===== config.mk =====
export PLATFORM = ihp-sg13g2
export DESIGN_NAME = alu_share_arb_flat
export DESIGN_NICKNAME = d
export VERILOG_FILES = /design/src/rtl/alu_pkg.sv /design/src/rtl/alu_share_arb_if.sv /design/src/rtl/alu_top_3bit.sv /design/src/rtl/alu_share_arb.sv /design/src/flat_wrapper.sv
export SDC_FILE = /design/constraint.sdc
export NUM_CORES = 1
export LEC_CHECK = 0
export BUFFER_PORTS_ARGS = -buffer_cell sg13g2_buf_4
export CAP_MARGIN = 30
export CORE_UTILIZATION = 48
export DETAILED_ROUTE_END_ITERATION = 12
export GPL_TIMING_DRIVEN = 0
export HOLD_SLACK_MARGIN = 0.1
export PLACE_DENSITY = 0.77
export SYNTH_ARGS = -nofsm -noshare
export SYNTH_HDL_FRONTEND = slang
export SYNTH_SLANG_ARGS = --single-unit

===== constraint.sdc =====
create_clock -name clk -period 0.9 [get_ports clk]
set_input_delay 0.27 -clock clk [delete_from_list [all_inputs] [get_ports clk]]
set_output_delay 0.27 -clock clk [all_outputs]
set_load 0.005 [all_outputs]

===== src/rtl/alu_pkg.sv =====
// alu_pkg: shared ALU width, op-select codes and arbiter state encoding.
package alu_pkg;
   localparam int ALU_W = 3;
   localparam logic [1:0] ALU_OP_ADD = 2'b00;
   localparam logic [1:0] ALU_OP_SUB = 2'b01;
   localparam logic [1:0] ALU_OP_AND = 2'b10;
   localparam logic [1:0] ALU_OP_OR  = 2'b11;
   typedef enum logic [1:0] {IDLE, EXEC, RESP} arb_state_t;
endpackage


===== src/rtl/alu_share_arb_if.sv =====
// alu_share_arb_if: request/operand/response bundle between two clients and the shared-ALU arbiter.
interface alu_share_arb_if;
   import alu_pkg::*;
   logic [1:0] req, gnt, rsp_valid, rsp_ready, sel0, sel1;
   logic [ALU_W-1:0] a0, b0, a1, b1, rsp_y;
   logic rsp_cout, busy;
   modport master(output req, a0, b0, sel0, a1, b1, sel1, rsp_ready,
                  input gnt, rsp_valid, rsp_y, rsp_cout, busy);
   modport slave(input req, a0, b0, sel0, a1, b1, sel1, rsp_ready,
                 output gnt, rsp_valid, rsp_y, rsp_cout, busy);
endinterface


===== src/rtl/alu_top_3bit.sv =====
// alu_top_3bit: combinational 3-bit ALU; SUB carry is the no-borrow flag, logic ops clear carry.
module alu_top_3bit
   import alu_pkg::*;
(
   input  logic [ALU_W-1:0] a,
   input  logic [ALU_W-1:0] b,
   input  logic [1:0]       sel,
   output logic [ALU_W-1:0] y,
   output logic             cout
);
   logic [ALU_W:0] r;
   always_comb begin
      r = sel == ALU_OP_ADD ? {1'b0, a} + {1'b0, b} :
          sel == ALU_OP_SUB ? {1'b0, a} + {1'b0, ~b} + {{ALU_W{1'b0}}, 1'b1} :
          sel == ALU_OP_AND ? {1'b0, a & b} : {1'b0, a | b};
   end
   assign {cout, y} = r;
endmodule


===== src/rtl/alu_share_arb.sv =====
// alu_share_arb: round-robin arbiter sequencing two requesters onto one alu_top_3bit
// through latch / execute / respond steps.
module alu_share_arb
   import alu_pkg::*;
#(
   parameter bit RR_RESET_PTR = 1'b1
) (
   input logic            clk,
   input logic            rst,
   alu_share_arb_if.slave bus
);
   arb_state_t state, next;
   logic last, id, win, grant, alu_c, c_q;
   logic [ALU_W-1:0] op_a, op_b, alu_y, y_q;
   logic [1:0] op_sel;
   // on a tie the requester that did not win last time goes next
   always_comb begin
      win = bus.req == 2'b11 ? ~last : bus.req[1];
      grant = state == IDLE && |bus.req;
      next = state == IDLE ? (grant ? EXEC : IDLE) :
             state == EXEC ? RESP : (bus.rsp_ready[id] ? IDLE : RESP);
   end
   always_ff @(posedge clk) begin
      if (rst) begin
         state  <= IDLE;
         last   <= RR_RESET_PTR;
         id     <= 1'b0;
         op_a   <= '0;
         op_b   <= '0;
         op_sel <= '0;
         y_q    <= '0;
         c_q    <= 1'b0;
      end else begin
         state <= next;
         if (grant) begin
            id     <= win;
            last   <= win;
            op_a   <= win ? bus.a1 : bus.a0;
            op_b   <= win ? bus.b1 : bus.b0;
            op_sel <= win ? bus.sel1 : bus.sel0;
         end
         if (state == EXEC) begin
            y_q <= alu_y;
            c_q <= alu_c;
         end
      end
   end
   alu_top_3bit u_alu (.a(op_a), .b(op_b), .sel(op_sel), .y(alu_y), .cout(alu_c));
   assign bus.gnt       = grant ? (win ? 2'b10 : 2'b01) : 2'b00;
   assign bus.rsp_valid = state == RESP ? (id ? 2'b10 : 2'b01) : 2'b00;
   assign bus.busy      = state != IDLE;
   assign bus.rsp_y     = y_q;
   assign bus.rsp_cout  = c_q;
endmodule


===== src/flat_wrapper.sv =====
// flat-port wrapper written by rule: the top's interface ports become plain ports
module alu_share_arb_flat import alu_pkg::*;
#(
   parameter bit RR_RESET_PTR = 1'b1
)
  (clk, rst, bus_req, bus_a0, bus_b0, bus_sel0, bus_a1, bus_b1, bus_sel1, bus_rsp_ready, bus_gnt, bus_rsp_valid, bus_rsp_y, bus_rsp_cout, bus_busy);
  alu_share_arb_if bus_i ();
  input logic clk;
  input logic rst;
  input wire logic [$bits(bus_i.req)-1:0] bus_req;
  input wire logic [$bits(bus_i.a0)-1:0] bus_a0;
  input wire logic [$bits(bus_i.b0)-1:0] bus_b0;
  input wire logic [$bits(bus_i.sel0)-1:0] bus_sel0;
  input wire logic [$bits(bus_i.a1)-1:0] bus_a1;
  input wire logic [$bits(bus_i.b1)-1:0] bus_b1;
  input wire logic [$bits(bus_i.sel1)-1:0] bus_sel1;
  input wire logic [$bits(bus_i.rsp_ready)-1:0] bus_rsp_ready;
  output wire logic [$bits(bus_i.gnt)-1:0] bus_gnt;
  output wire logic [$bits(bus_i.rsp_valid)-1:0] bus_rsp_valid;
  output wire logic [$bits(bus_i.rsp_y)-1:0] bus_rsp_y;
  output wire logic [$bits(bus_i.rsp_cout)-1:0] bus_rsp_cout;
  output wire logic [$bits(bus_i.busy)-1:0] bus_busy;
  assign bus_i.req = bus_req;
  assign bus_i.a0 = bus_a0;
  assign bus_i.b0 = bus_b0;
  assign bus_i.sel0 = bus_sel0;
  assign bus_i.a1 = bus_a1;
  assign bus_i.b1 = bus_b1;
  assign bus_i.sel1 = bus_sel1;
  assign bus_i.rsp_ready = bus_rsp_ready;
  assign bus_gnt = bus_i.gnt;
  assign bus_rsp_valid = bus_i.rsp_valid;
  assign bus_rsp_y = bus_i.rsp_y;
  assign bus_rsp_cout = bus_i.rsp_cout;
  assign bus_busy = bus_i.busy;
  alu_share_arb #(.RR_RESET_PTR(RR_RESET_PTR)) u_core (.clk(clk), .rst(rst), .bus(bus_i));
endmodule

; Word level (Yosys, flattened, before mapping)
; Cells that the tools add are included.
; W data, S select, Z words.
[word_totals]
regBits = 16
inputBits = 22
elab_cells = 43
[op_classes]
add_sub_neg = 3
order_cmp = 1
n_eq_ne = 5
muxes = 17
bitwise_logic = 4
n_reduce_logical = 5
[op_table]
columns = op, n
row1 = $mux W2, 8
row2 = $mux W3, 3
row3 = $add A3 B3 Y4, 2
row4 = $mux W4, 2
row5 = $eq A2 B2 Y1 const B, 3
row6 = $add A4 B1 Y4 const B, 1
row7 = $eq A2 B1 Y1 const B, 2
row8 = $logic_not A2 Y1, 2
row9 = $mux W1, 4
row10 = $and A3 B3 Y3, 1
row11 = $not A3 Y3, 1
row12 = $or A3 B3 Y3, 1
row13 = $lt A1 B2 Y1 const B, 1
row14 = $reduce_bool A2 Y1, 1
row15 = $reduce_or A2 Y1, 1
row16 = $logic_and A1 B1 Y1, 1
row17 = $not A1 Y1, 1

; Logic depth before layout (Yosys ltp)
; Gate-level depths: netlist of run 1.
[logic_depth]
ltp_word = 5
depth_mapped = 7
ltp_nobuf = 6

; Cells and area by module
; From an unflattened synthesis of run 1, not the netlist that was laid out.
[hier_totals]
hier_cells = 132
area_unflattened_um2 = 1885.0
[modules_own_cells]
columns = mod, instances, cells_each, area_each_um2, seq_area_each_um2
row1 = alu_share_arb, 1, 87, 1445.9, 783.8
row2 = alu_top_3bit, 1, 45, 439.0, 0.0

; Worst setup path before layout of run 1
; OpenSTA, ideal clock, no wires.
[synth_path]
kind = register to register
start = register u_core.op_a[0]
end = register u_core.y_q[2] (netlist: u_core.bus.rsp_y[2])
setup_ns = 0.127
arrival_time_ns = 0.817
t_required_ns = 0.773
path_slack_ns = -0.043
stages_incl_launch_ff = 8
path_buffers = 1
synth_period_minus_slack_ns = 0.943
cell_sequence = dfrbpq_1 -> buf_16 -> nand2b_2 -> a21o_1 -> a22oi_1 -> a21o_1 -> nand4_1 -> o21ai_1
[synth_between]
elab_chain_cells = 4
[synth_lines]
columns = item, line_no
row1 = "start, declared", alu_share_arb.sv:14  ; logic [ALU_W-1:0] op_a, op_b, alu_y, y_q;
row2 = "start signal, assigned", alu_share_arb.sv:38  ; op_a <= win ? bus.a1 : bus.a0;
row3 = $add A3 B3 Y4, alu_top_3bit.sv:14  ; sel == ALU_OP_SUB ? {1'b0, a} + {1'b0, ~b} + {{ALU_W{1'b0}}, 1'b1} :
row4 = $add A4 B1 Y4, alu_top_3bit.sv:14
row5 = $mux W4, alu_top_3bit.sv:14
row6 = $mux W4 *, alu_top_3bit.sv:13  ; r = sel == ALU_OP_ADD ? {1'b0, a} + {1'b0, b} :
row7 = "end signal, assigned", alu_share_arb.sv:43  ; y_q <= alu_y;
row8 = "end, declared", alu_share_arb.sv:14
; Every way passes the cells marked *; elsewhere a longest branch is shown, timed or not.
; A chain may end at the register's enable or synchronous reset.

; Worst setup path after layout of run 1
[layout_path]
start = register u_core.op_sel[0]
end = register u_core.y_q[2] (netlist: u_core.bus.rsp_y[2])
[layout_between]
elab_chain_cells = 4
[layout_lines]
columns = item, line_no
row1 = "start, declared", alu_share_arb.sv:15  ; logic [1:0] op_sel;
row2 = "start signal, assigned", alu_share_arb.sv:40  ; op_sel <= win ? bus.sel1 : bus.sel0;
row3 = $eq A2 B2 Y1, alu_top_3bit.sv:15  ; sel == ALU_OP_AND ? {1'b0, a & b} : {1'b0, a | b};
row4 = $mux W3, alu_top_3bit.sv:15
row5 = $mux W4, alu_top_3bit.sv:14
row6 = $mux W4 *, alu_top_3bit.sv:13
; Marks and branches as above.

==> results of run 1 <==
-- critical path, stage by stage (launching register included) --
cell and delay [ns]:
dfrbpq_2 0.21, buf_16 0.08, nand2b_2 0.11, a21o_1 0.12, a22oi_1 0.10, a21o_1 0.10, nand4_1 0.11, o21ai_1 0.06
-- where the power goes --
group | internal, mW | switching, mW | total, mW
combinational | 0.277 | 0.222 | 0.499
sequential | 1.04 | 0.0408 | 1.08
clock | 0.147 | 0.170 | 0.318
total | 1.47 | 0.433 | 1.90
-- cells by family after synthesis --
logic type | Yosys count | share of synthesized area (%)
compound gates | 43 | 22.4
buf+inv | 18 | 9.51
flops | 16 | 41.5
other cells | 1 | 0.384
simple gates | 57 | 26.2
-- worst paths after layout --
| path | cells past startpoint | to |
|---|---|---|
| hold / removal | 3 | u_core.op_a[0]$_SDFFE_PP0P_ |
| hold reg to reg | 2 | u_core.bus.rsp_y[1]$_SDFFE_PP0P_ |
| setup reg to reg | 7 | u_core.bus.rsp_y[2]$_SDFFE_PP0P_ |
| setup / recovery | 7 | u_core.bus.rsp_y[2]$_SDFFE_PP0P_ |
-- metrics by stage --
stage          utilization [%]  cell area [sq um]  setup WS, ns
2_1_floorplan                -               2000      -0.00158
3_3_place_gp              64.1               2420        -0.130
3_5_place_dp              65.7               2480        -0.281
4_1_cts                   71.4               2700        -0.135
5_1_grt                   76.0               2870        -0.218
6_report                  76.0               2870        -0.126
-- registers in the layout, summed over array words and instances (netlist names) --
signal	cells
u_core.bus.rsp_cout	1
u_core.bus.rsp_y	3
u_core.id	1
u_core.last	1
u_core.op_a	3
u_core.op_b	3
u_core.op_sel	2
u_core.state	2
-- cells in the mapped netlist, types with 2 or more instances --
library cell / n
a21o_1: 4
a21oi_1: 19
a22oi_1: 10
buf_1: 4
buf_2: 2
dfrbpq_1: 16
inv_1: 9
nand2_1: 18
nand2b_1: 6
nand2b_2: 2
nand3_1: 4
nand3b_1: 2
nand4_1: 2
nor2_1: 10
nor2b_1: 2
nor3_1: 7
o21ai_1: 10
-- per-layer routing --
metal   vias up  share of wire (%)  wire length (um)
Metal5        -                  0                 0
Metal4        0                7.8               351
Metal3       60                 38              1690
Metal2      538                 55              2460
Metal1      613                  -                 -
-- cell type report --
class | instances | area share (%)
Multi-Input combinational cell | 100 | 34.1
Clock buffer | 8 | 2.34
Timing Repair Buffer | 59 | 27.8
Inverter | 9 | 2.22
Sequential cell | 16 | 27.9
Tie cell | 16 | 4.05
Buffer | 5 | 1.58
-- timing repair --
item | 4_1_cts | 5_1_grt
setup buffers | 11 | 11
gates resized for setup | 32 | 22
pin swaps | 9 | 27
endpoints found under the setup margin | 18 | 19
==> impl_metrics.toml, run 1 <==
[place]
io_buffers = 29
post-dp-hpwl_um = 3220
gp_congestion = 0.502
placed_cells = 187

[floorplan]
chipHeight_um = 97.7
start_util_pct = 50.0
num_rows = 16
core_area_sq_mm = 0.00377
io_pins = 31
taps = 0
die_w_um = 97.7
die-area_sq_mm = 0.00955

[global_routing]
grt_most_used_layer = "Metal2"
grt_pass1_wl_um = 6850
use_metal2_pct = 18.9
gr-total-overflow = 0
grt_pass1_vias = 1156
gr-usage-metal3_pct = 8.74
metal4_usage_pct = 0.210
grtUsageTotal_pct = 6.60
grt_max_degree = 9
antenna_found_initial = 0

[route]
vias = 1211
vias_per_cell = 5.69
post_drt_wl_per_cell_um = 21.1
drt_wl_total_um = 4490
drc = 0
dr.pass1.iters = 4
drtIter0Drc = 76
antenna_left = 0

[worst_setup_path]
cp-end-kind = "flip-flop"
critical_path_arrival_ns = 1.08
cp_max_fo = 7
startpoint = "u_core.op_sel[0]$_SDFFE_PP0P_"
reg2reg_slack_ns = -0.13
start_kind = "flip-flop"
cp.required_ns = 0.95
reg2reg_from = "u_core.op_sel[0]$_SDFFE_PP0P_"
crit_type = "flip-flop to flip-flop"

[clocking]
insertion_delay_ns = 0.18
cts_buffer_depth = 2
cts_tree = "done"
htreeDepth = 2
cts_root_buf = "buf_2"
cts.clk_slew.worst_paths_ns = 0.06
clkSinkCount = 16
cts_hold_buf = 0
numCtsBuffers = 5

[logic_synthesis]
netlist_area_sq_mm = 0.00189
netlist_top_cells_area = "dfrbpq_1 42%, a21oi_1 9.1%, nand2_1 6.9%"
ys.flop_type = "dfrbpq_1"
syn_area_per_cell_sq_um = 14.0
ys_ff_latch = 16
syn_inst = 135
yosysSeqAreaShare_pct = 41.5
yosysUniqueCellTypes = 25
yosysTopAreaCell = "dfrbpq_1"
ys.warnings.count = 1
synth_top_cell_area_share_pct = 41.5

[finish]
final_cells = 213
final_nets = 234
drive_above_1_share_pct = 36.2
insertedDiodeCount = 0
syn_to_final_growth_pct = 51.8
final_cell_mix = "31 x buf_4, 20 x buf_1, 16 x nand2_1, 16 x tiehi"
final_common_cell = "buf_4"
ff_latch_area_sq_um = 800
multi_input_area_sq_um = 978
num-fill-cells = 156

[sta]
fin_setup_tns_ns = -1.09
fin_crit_sh_pct = 114
fmax_mhz = 975
tightest_slew_ns = 0.175
slew_viol_final = 0
slew_headroom_pct = 93.0
setup_viol = 17
holdWs_ns = 0.306
grt_setup_unrepaired = "true"
drv_fanout = 0
final_hold_viol_count = 0
finalCriticalPeriod_ns = 1.03
worst_slack_ns = -0.126
worst_clock_skew_ns = 0.00345

[flow_run]
cap_violations = 0

[power_and_ir_drop]
powerDensity_mw_per_mm2 = 663
power_mw = 1.90
ir_worst_vdd_mv = 5.83
p_leak_nw = 83.6

[run_status]
violations = "negative setup slack"
outcome = "finished, violations left"

[hold_path]
holdCritStartpoint = "bus_a1[0]"
hp-class = "input port to flip-flop"
(Power assumes the default switching activity.)
==> inputs of run 2 (changes only) <==
--- a/config.mk
+++ b/config.mk
@@ -12,6 +12,7 @@
 export GPL_TIMING_DRIVEN = 0
 export HOLD_SLACK_MARGIN = 0.1
 export PLACE_DENSITY = 0.77
+export REMOVE_ABC_BUFFERS = 1
 export SYNTH_ARGS = -nofsm -noshare
 export SYNTH_HDL_FRONTEND = slang
 export SYNTH_SLANG_ARGS = --single-unit
==> run 2 against run 1 <==
Effect of this change: the run still ends with negative setup slack unresolved; clock skew rose by 0.014 ns; first-iteration DRC count increased by 150%; hold slack lost 0.090 ns; core utilization is 3.8 points lower; via count down 1.7%; combinational power shrank 9.8%; register-to-register slack is essentially flat; total power decreased by 4.6%; clock power fell by 14%; design area shrank 5.0%; critical path type unchanged; largest cell class unchanged.
==> impl_metrics.toml, run 2 (synthesized netlist as in run 1, its figures left out) <==
[finish]
final_cells = 205
final_nets = 229
drive_above_1_share_pct = 35.6
final_cell_mix = "31 x buf_4, 18 x buf_1, 16 x a21oi_1, 16 x tiehi, 15 x nand2_1"
final_common_cell = "buf_4"
num-fill-cells = 177
insertedDiodeCount = 0
syn_to_final_growth_pct = 44.2

[power_and_ir_drop]
power_mw = 1.81
powerDensity_mw_per_mm2 = 665
p_leak_nw = 85.8
ir_worst_vdd_mv = 6.74

[route]
vias = 1190
post_drt_wl_per_cell_um = 22.6
drt_wl_total_um = 4640
antenna_left = 0
drc = 0
drtIter0Drc = 188
vias_per_cell = 5.80
dr.pass1.iters = 4

[sta]
final_hold_viol_count = 0
drv_fanout = 0
grt_setup_unrepaired = "true"
slew_viol_final = 0
fin_crit_sh_pct = 115
worst_clock_skew_ns = 0.0173
fin_setup_tns_ns = -1.47
slew_headroom_pct = 92.3
tightest_slew_ns = 0.193
fmax_mhz = 964
setup_viol = 16
finalCriticalPeriod_ns = 1.04
worst_slack_ns = -0.138

[global_routing]
grt_pass1_vias = 1075
grt_max_degree = 9
grt_pass1_wl_um = 6760
grtUsageTotal_pct = 6.76
antenna_found_initial = 0
gr-total-overflow = 0

[clocking]
cts_buffer_depth = 2
insertion_delay_ns = 0.19
clkSinkCount = 16
htreeDepth = 2
cts_tree = "done"
cts_root_buf = "buf_2"
numCtsBuffers = 5
cts.clk_slew.worst_paths_ns = 0.06
cts_hold_buf = 0

[run_status]
violations = "negative setup slack"
outcome = "finished, violations left"

[place]
post-place-ws_ns = -0.229
placed_cells = 181
gp_congestion = 0.494
post-dp-hpwl_um = 3280
io_buffers = 30

[flow_run]
cap_violations = 0

[floorplan]
chipHeight_um = 97.7
core_area_sq_mm = 0.00377
io_pins = 31
die_w_um = 97.7
start_util_pct = 50.0
taps = 0
die-area_sq_mm = 0.00955
num_rows = 16

[hold_path]
hp-class = "input port to flip-flop"

[worst_setup_path]
max_stage_delay_ns = 0.21
cp_max_fo = 8
critical_path_arrival_ns = 1.09
path_cells = "nor2_2, nand2_2, a21oi_2, buf_1, a22oi_1, a21oi_1"
slowest_stage = "buf_1"
cp.required_ns = 0.95
cp-end-kind = "flip-flop"
start_kind = "flip-flop"
crit_type = "flip-flop to flip-flop"
[run 2: cell count changes in the layout (fill, tap and decap cells not counted), moves of 2 or more]
cell / delta
inv_1: -2
inv_2: +3
a21oi_1: +2
buf_1: -2
buf_2: -3
buf_8: -2
a21oi_2: -2
[run 2: final timing paths]
path,start,depth (start not counted),slack (ns),endpoint
hold reg to reg,u_core.bus.rsp_y[1]$_SDFFE_PP0P_,2,0.30,u_core.bus.rsp_y[1]$_SDFFE_PP0P_
setup / recovery,u_core.state[1]$_SDFF_PP0_,6,-0.14,u_core.op_sel[0]$_SDFFE_PP0P_
hold / removal,rst,2,0.22,u_core.bus.rsp_y[1]$_SDFFE_PP0P_
setup reg to reg,u_core.state[1]$_SDFF_PP0_,6,-0.14,u_core.op_sel[0]$_SDFFE_PP0P_
[run 2: report_power, final]
group | switching [mW] | internal (mW)
clock | 0.163 | 0.110
sequential | 0.0450 | 1.04
combinational | 0.212 | 0.238
total | 0.420 | 1.39
[run 2: timing repair]
item | in CTS | in global routing
resized for setup | 26 | 22
pin swaps | 9 | 12
setup buffers | 10 | 11
setup endpoints to repair | 20 | 18
endpoints found under the hold margin | 0 | 0
[run 2: worst max-delay path, delay by kind of cell, from the launching register on]
family / cells / cell delay [ns]
simple gates: 2 / 0.17
flops: 1 / 0.20
compound gates: 3 / 0.32
buf+inv: 1 / 0.21
[run 2: area by class of cell]
class	instances	area (sq um)	area share [%]
flip-flops and latches	16	802	29.4
multi-input cells	100	974	35.8
inverters	9	56.2	2.07
clock buffers	5	45.4	1.67
repair buffers	59	729	26.8
tie cells	16	116	4.26
[run 2: stage by stage]
step | utilization [%] | instance area (sq um) | hold WS, ns
after floorplan | - | 1870 | 0.274
after global placement | 61.0 | 2300 | 0.287
after detailed placement | 62.9 | 2380 | 0.289
after CTS | 68.9 | 2600 | 0.214
after global routing | 72.2 | 2720 | 0.202
final | 72.2 | 2720 | 0.216
[run 2: routing by layer]
layer / global-route usage [%] / vias to the layer above / routed length (um)
Metal5: 0 / - / 0
Metal4: 0 / 0 / 351
Metal3: 9.29 / 72 / 1740
Metal2: 19.1 / 517 / 2540
Metal1: - / 601 / -
==> inputs of run 3 (changes only) <==
--- a/config.mk
+++ b/config.mk
@@ -5,13 +5,15 @@
 export SDC_FILE = /design/constraint.sdc
 export NUM_CORES = 1
 export LEC_CHECK = 0
+export ABC_AREA = 1
 export BUFFER_PORTS_ARGS = -buffer_cell sg13g2_buf_4
 export CAP_MARGIN = 30
-export CORE_UTILIZATION = 48
+export CORE_AREA = 22 22 85 88
 export DETAILED_ROUTE_END_ITERATION = 12
+export DIE_AREA = 0 0 107 110
 export GPL_TIMING_DRIVEN = 0
 export HOLD_SLACK_MARGIN = 0.1
-export PLACE_DENSITY = 0.77
+export PLACE_DENSITY = 0.73
 export REMOVE_ABC_BUFFERS = 1
 export SYNTH_ARGS = -nofsm -noshare
 export SYNTH_HDL_FRONTEND = slang
==> run 3 against run 2 <==
Effect of this change: the run still ends with negative setup slack unresolved; count of clock-buffer cells in the layout unchanged; synthesized cell count down 9.6%; critical path depth down 1; hold slack better by 0.011 ns; maximum frequency down 4.0%; largest cell class unchanged; routed wire length down 7.2%; worst setup slack worse by 0.043 ns.
==> impl_metrics.toml, run 3 <==
[route]
drt_wl_total_um = 4300
post_drt_wl_per_cell_um = 21.9
antenna_left = 0
wl_metal3_um = 1580
dr.pass1.iters = 4
wl_metal4_um = 171
drtIter0Drc = 98
drc = 0
vias_per_cell = 5.20
wirelength_metal2_um = 2550
vias = 1019

[clocking]
cts_tree = "done"
cts_buffer_depth = 2
insertion_delay_ns = 0.18
clkSinkCount = 16
htreeDepth = 2
cts.clk_slew.worst_paths_ns = 0.06
cts_root_buf = "buf_2"
numCtsBuffers = 5

[global_routing]
gr-total-overflow = 0
grt_max_degree = 9
antenna_found_initial = 0
grt_pass1_wl_um = 6550
grtUsageTotal_pct = 5.31
grt_pass1_vias = 1052

[floorplan]
taps = 0
num_rows = 17
die-area_sq_mm = 0.0118
core_area_sq_mm = 0.00404
io_pins = 31
start_util_pct = 43.2
chipHeight_um = 110
die_w_um = 107

[sta]
slew_headroom_pct = 92.8
tightest_slew_ns = 0.181
final_hold_viol_count = 0
setup_viol = 14
grt_setup_unrepaired = "true"
fin_crit_sh_pct = 120
slew_viol_final = 0
fmax_mhz = 925
drv_fanout = 0
finalCriticalPeriod_ns = 1.08
worst_slack_ns = -0.181
worst_clock_skew_ns = 0.00915

[logic_synthesis]
yosysTopAreaCell = "dfrbpq_1"
ys.flop_type = "dfrbpq_1"
syn_inst = 122
synth_commonest_cells = "17 x nand2_1, 16 x a21oi_1, 16 x dfrbpq_1"
ys.warnings.count = 1
yosysMostFrequentCell = "nand2_1"
ys_ff_latch = 16
syn_area_per_cell_sq_um = 14.3
netlist_top_cells_area = "dfrbpq_1 45%, a21oi_1 8.3%, nand2_1 7.1%"
yosysSeqAreaShare_pct = 45.0
synth_top_cell_area_share_pct = 45.0
yosysUniqueCellTypes = 24
netlist_area_sq_mm = 0.00174

[power_and_ir_drop]
p_leak_nw = 106
power_mw = 1.84
ir_worst_vdd_mv = 10.7
powerDensity_mw_per_mm2 = 703

[finish]
syn_to_final_growth_pct = 50.4
final_nets = 220
design_area_sq_mm = 0.00262
final_common_cell = "buf_4"
final_cell_mix = "28 x buf_4, 19 x buf_1, 16 x tiehi"
drive_above_1_share_pct = 35.2
insertedDiodeCount = 0

[worst_setup_path]
crit_type = "flip-flop to output pin"
start_kind = "flip-flop"
cp_max_fo = 3
cp-end-kind = "output pin"
cp.required_ns = 0.63
critical_path_arrival_ns = 0.81

[place]
place_area_sq_mm = 0.00230
gp_congestion = 0.507
post-dp-hpwl_um = 3050
io_buffers = 30

[run_status]
violations = "negative setup slack"
outcome = "finished, violations left"

[hold_path]
hp-class = "input port to flip-flop"

[flow_run]
cap_violations = 0
==> run 3: stage by stage <==
| stage | TNS, ns | hold WS (ns) | worst slack [ns] | instances | util (%) |
|---|---|---|---|---|---|
| after floorplan | -1.26 | 0.287 | -0.194 | 135 | - |
| after global placement | -4.71 | 0.305 | -0.546 | 165 | 56.2 |
| after detailed placement | -2.41 | 0.311 | -0.340 | 169 | 56.9 |
| after CTS | -1.22 | 0.219 | -0.203 | 188 | 62.1 |
| after global routing | -2.61 | 0.202 | -0.272 | 196 | 64.9 |
| final | -1.42 | 0.227 | -0.181 | 196 | 64.9 |
==> run 3: cell families (layout without fill, tap and decap cells) <==
group	count (synthesis)	in the layout	synth area share (%)
mux	1	1	1.04
simple gates	53	53	27.1
xor+xnor	3	3	2.50
other cells	1	16	0.416
buf+inv	16	75	5.52
compound gates	32	32	18.5
flops	16	16	45.0
==> run 3: what timing repair did <==
item                                    in CTS  in global routing
hold buffers                                 0                  0
endpoints found under the setup margin      15                 16
pin swaps                                    6                  8
hold endpoints to repair                     0                  0
setup buffers                               14                 10
gates resized for setup                     15                 16
==> run 3: per-layer routing <==
| layer | track usage, % | up-vias | part of all wire [%] |
|---|---|---|---|
| Metal1 | - | 554 | - |
| Metal2 | 14.6 | 444 | 59 |
| Metal3 | 7.13 | 21 | 37 |
| Metal4 | 0.408 | 0 | 4.0 |
| Metal5 | 0 | - | 0 |
==> run 3: critical path, stage by stage (launching register included) <==
cell	delay, ns
dfrbpq_2	0.20
nor2_2	0.06
o21ai_1	0.11
nor2_2	0.10
buf_8	0.09
buf_8	0.06
==> run 3: where the power goes <==
group          internal [mW]  switching [mW]  total (mW)
registers               1.05          0.0441        1.09
logic                  0.258           0.226       0.485
clock network          0.110           0.156       0.266
==> run 3: path summary, 6_finish.rpt <==
check / startpoint / slack, ns / cells after the start / endpoint
max: u_core.state[0]$_SDFF_PP0_ / -0.18 / 5 / bus_gnt[0]
min reg2reg: u_core.last$_SDFFE_PP1P_ / 0.32 / 2 / u_core.last$_SDFFE_PP1P_
min: rst / 0.23 / 2 / u_core.op_b[2]$_SDFFE_PP0P_
max reg2reg: u_core.state[0]$_SDFF_PP0_ / -0.11 / 10 / u_core.bus.rsp_y[2]$_SDFFE_PP0P_
==> run 3: area by class of cell <==
type	instances	area (sq um)
fillers	216	1420
clock buffers	5	45.4
multi-input cells	89	884
inverters	14	87.1
tie cells	16	116
flip-flops and latches	16	791
repair buffers	56	699
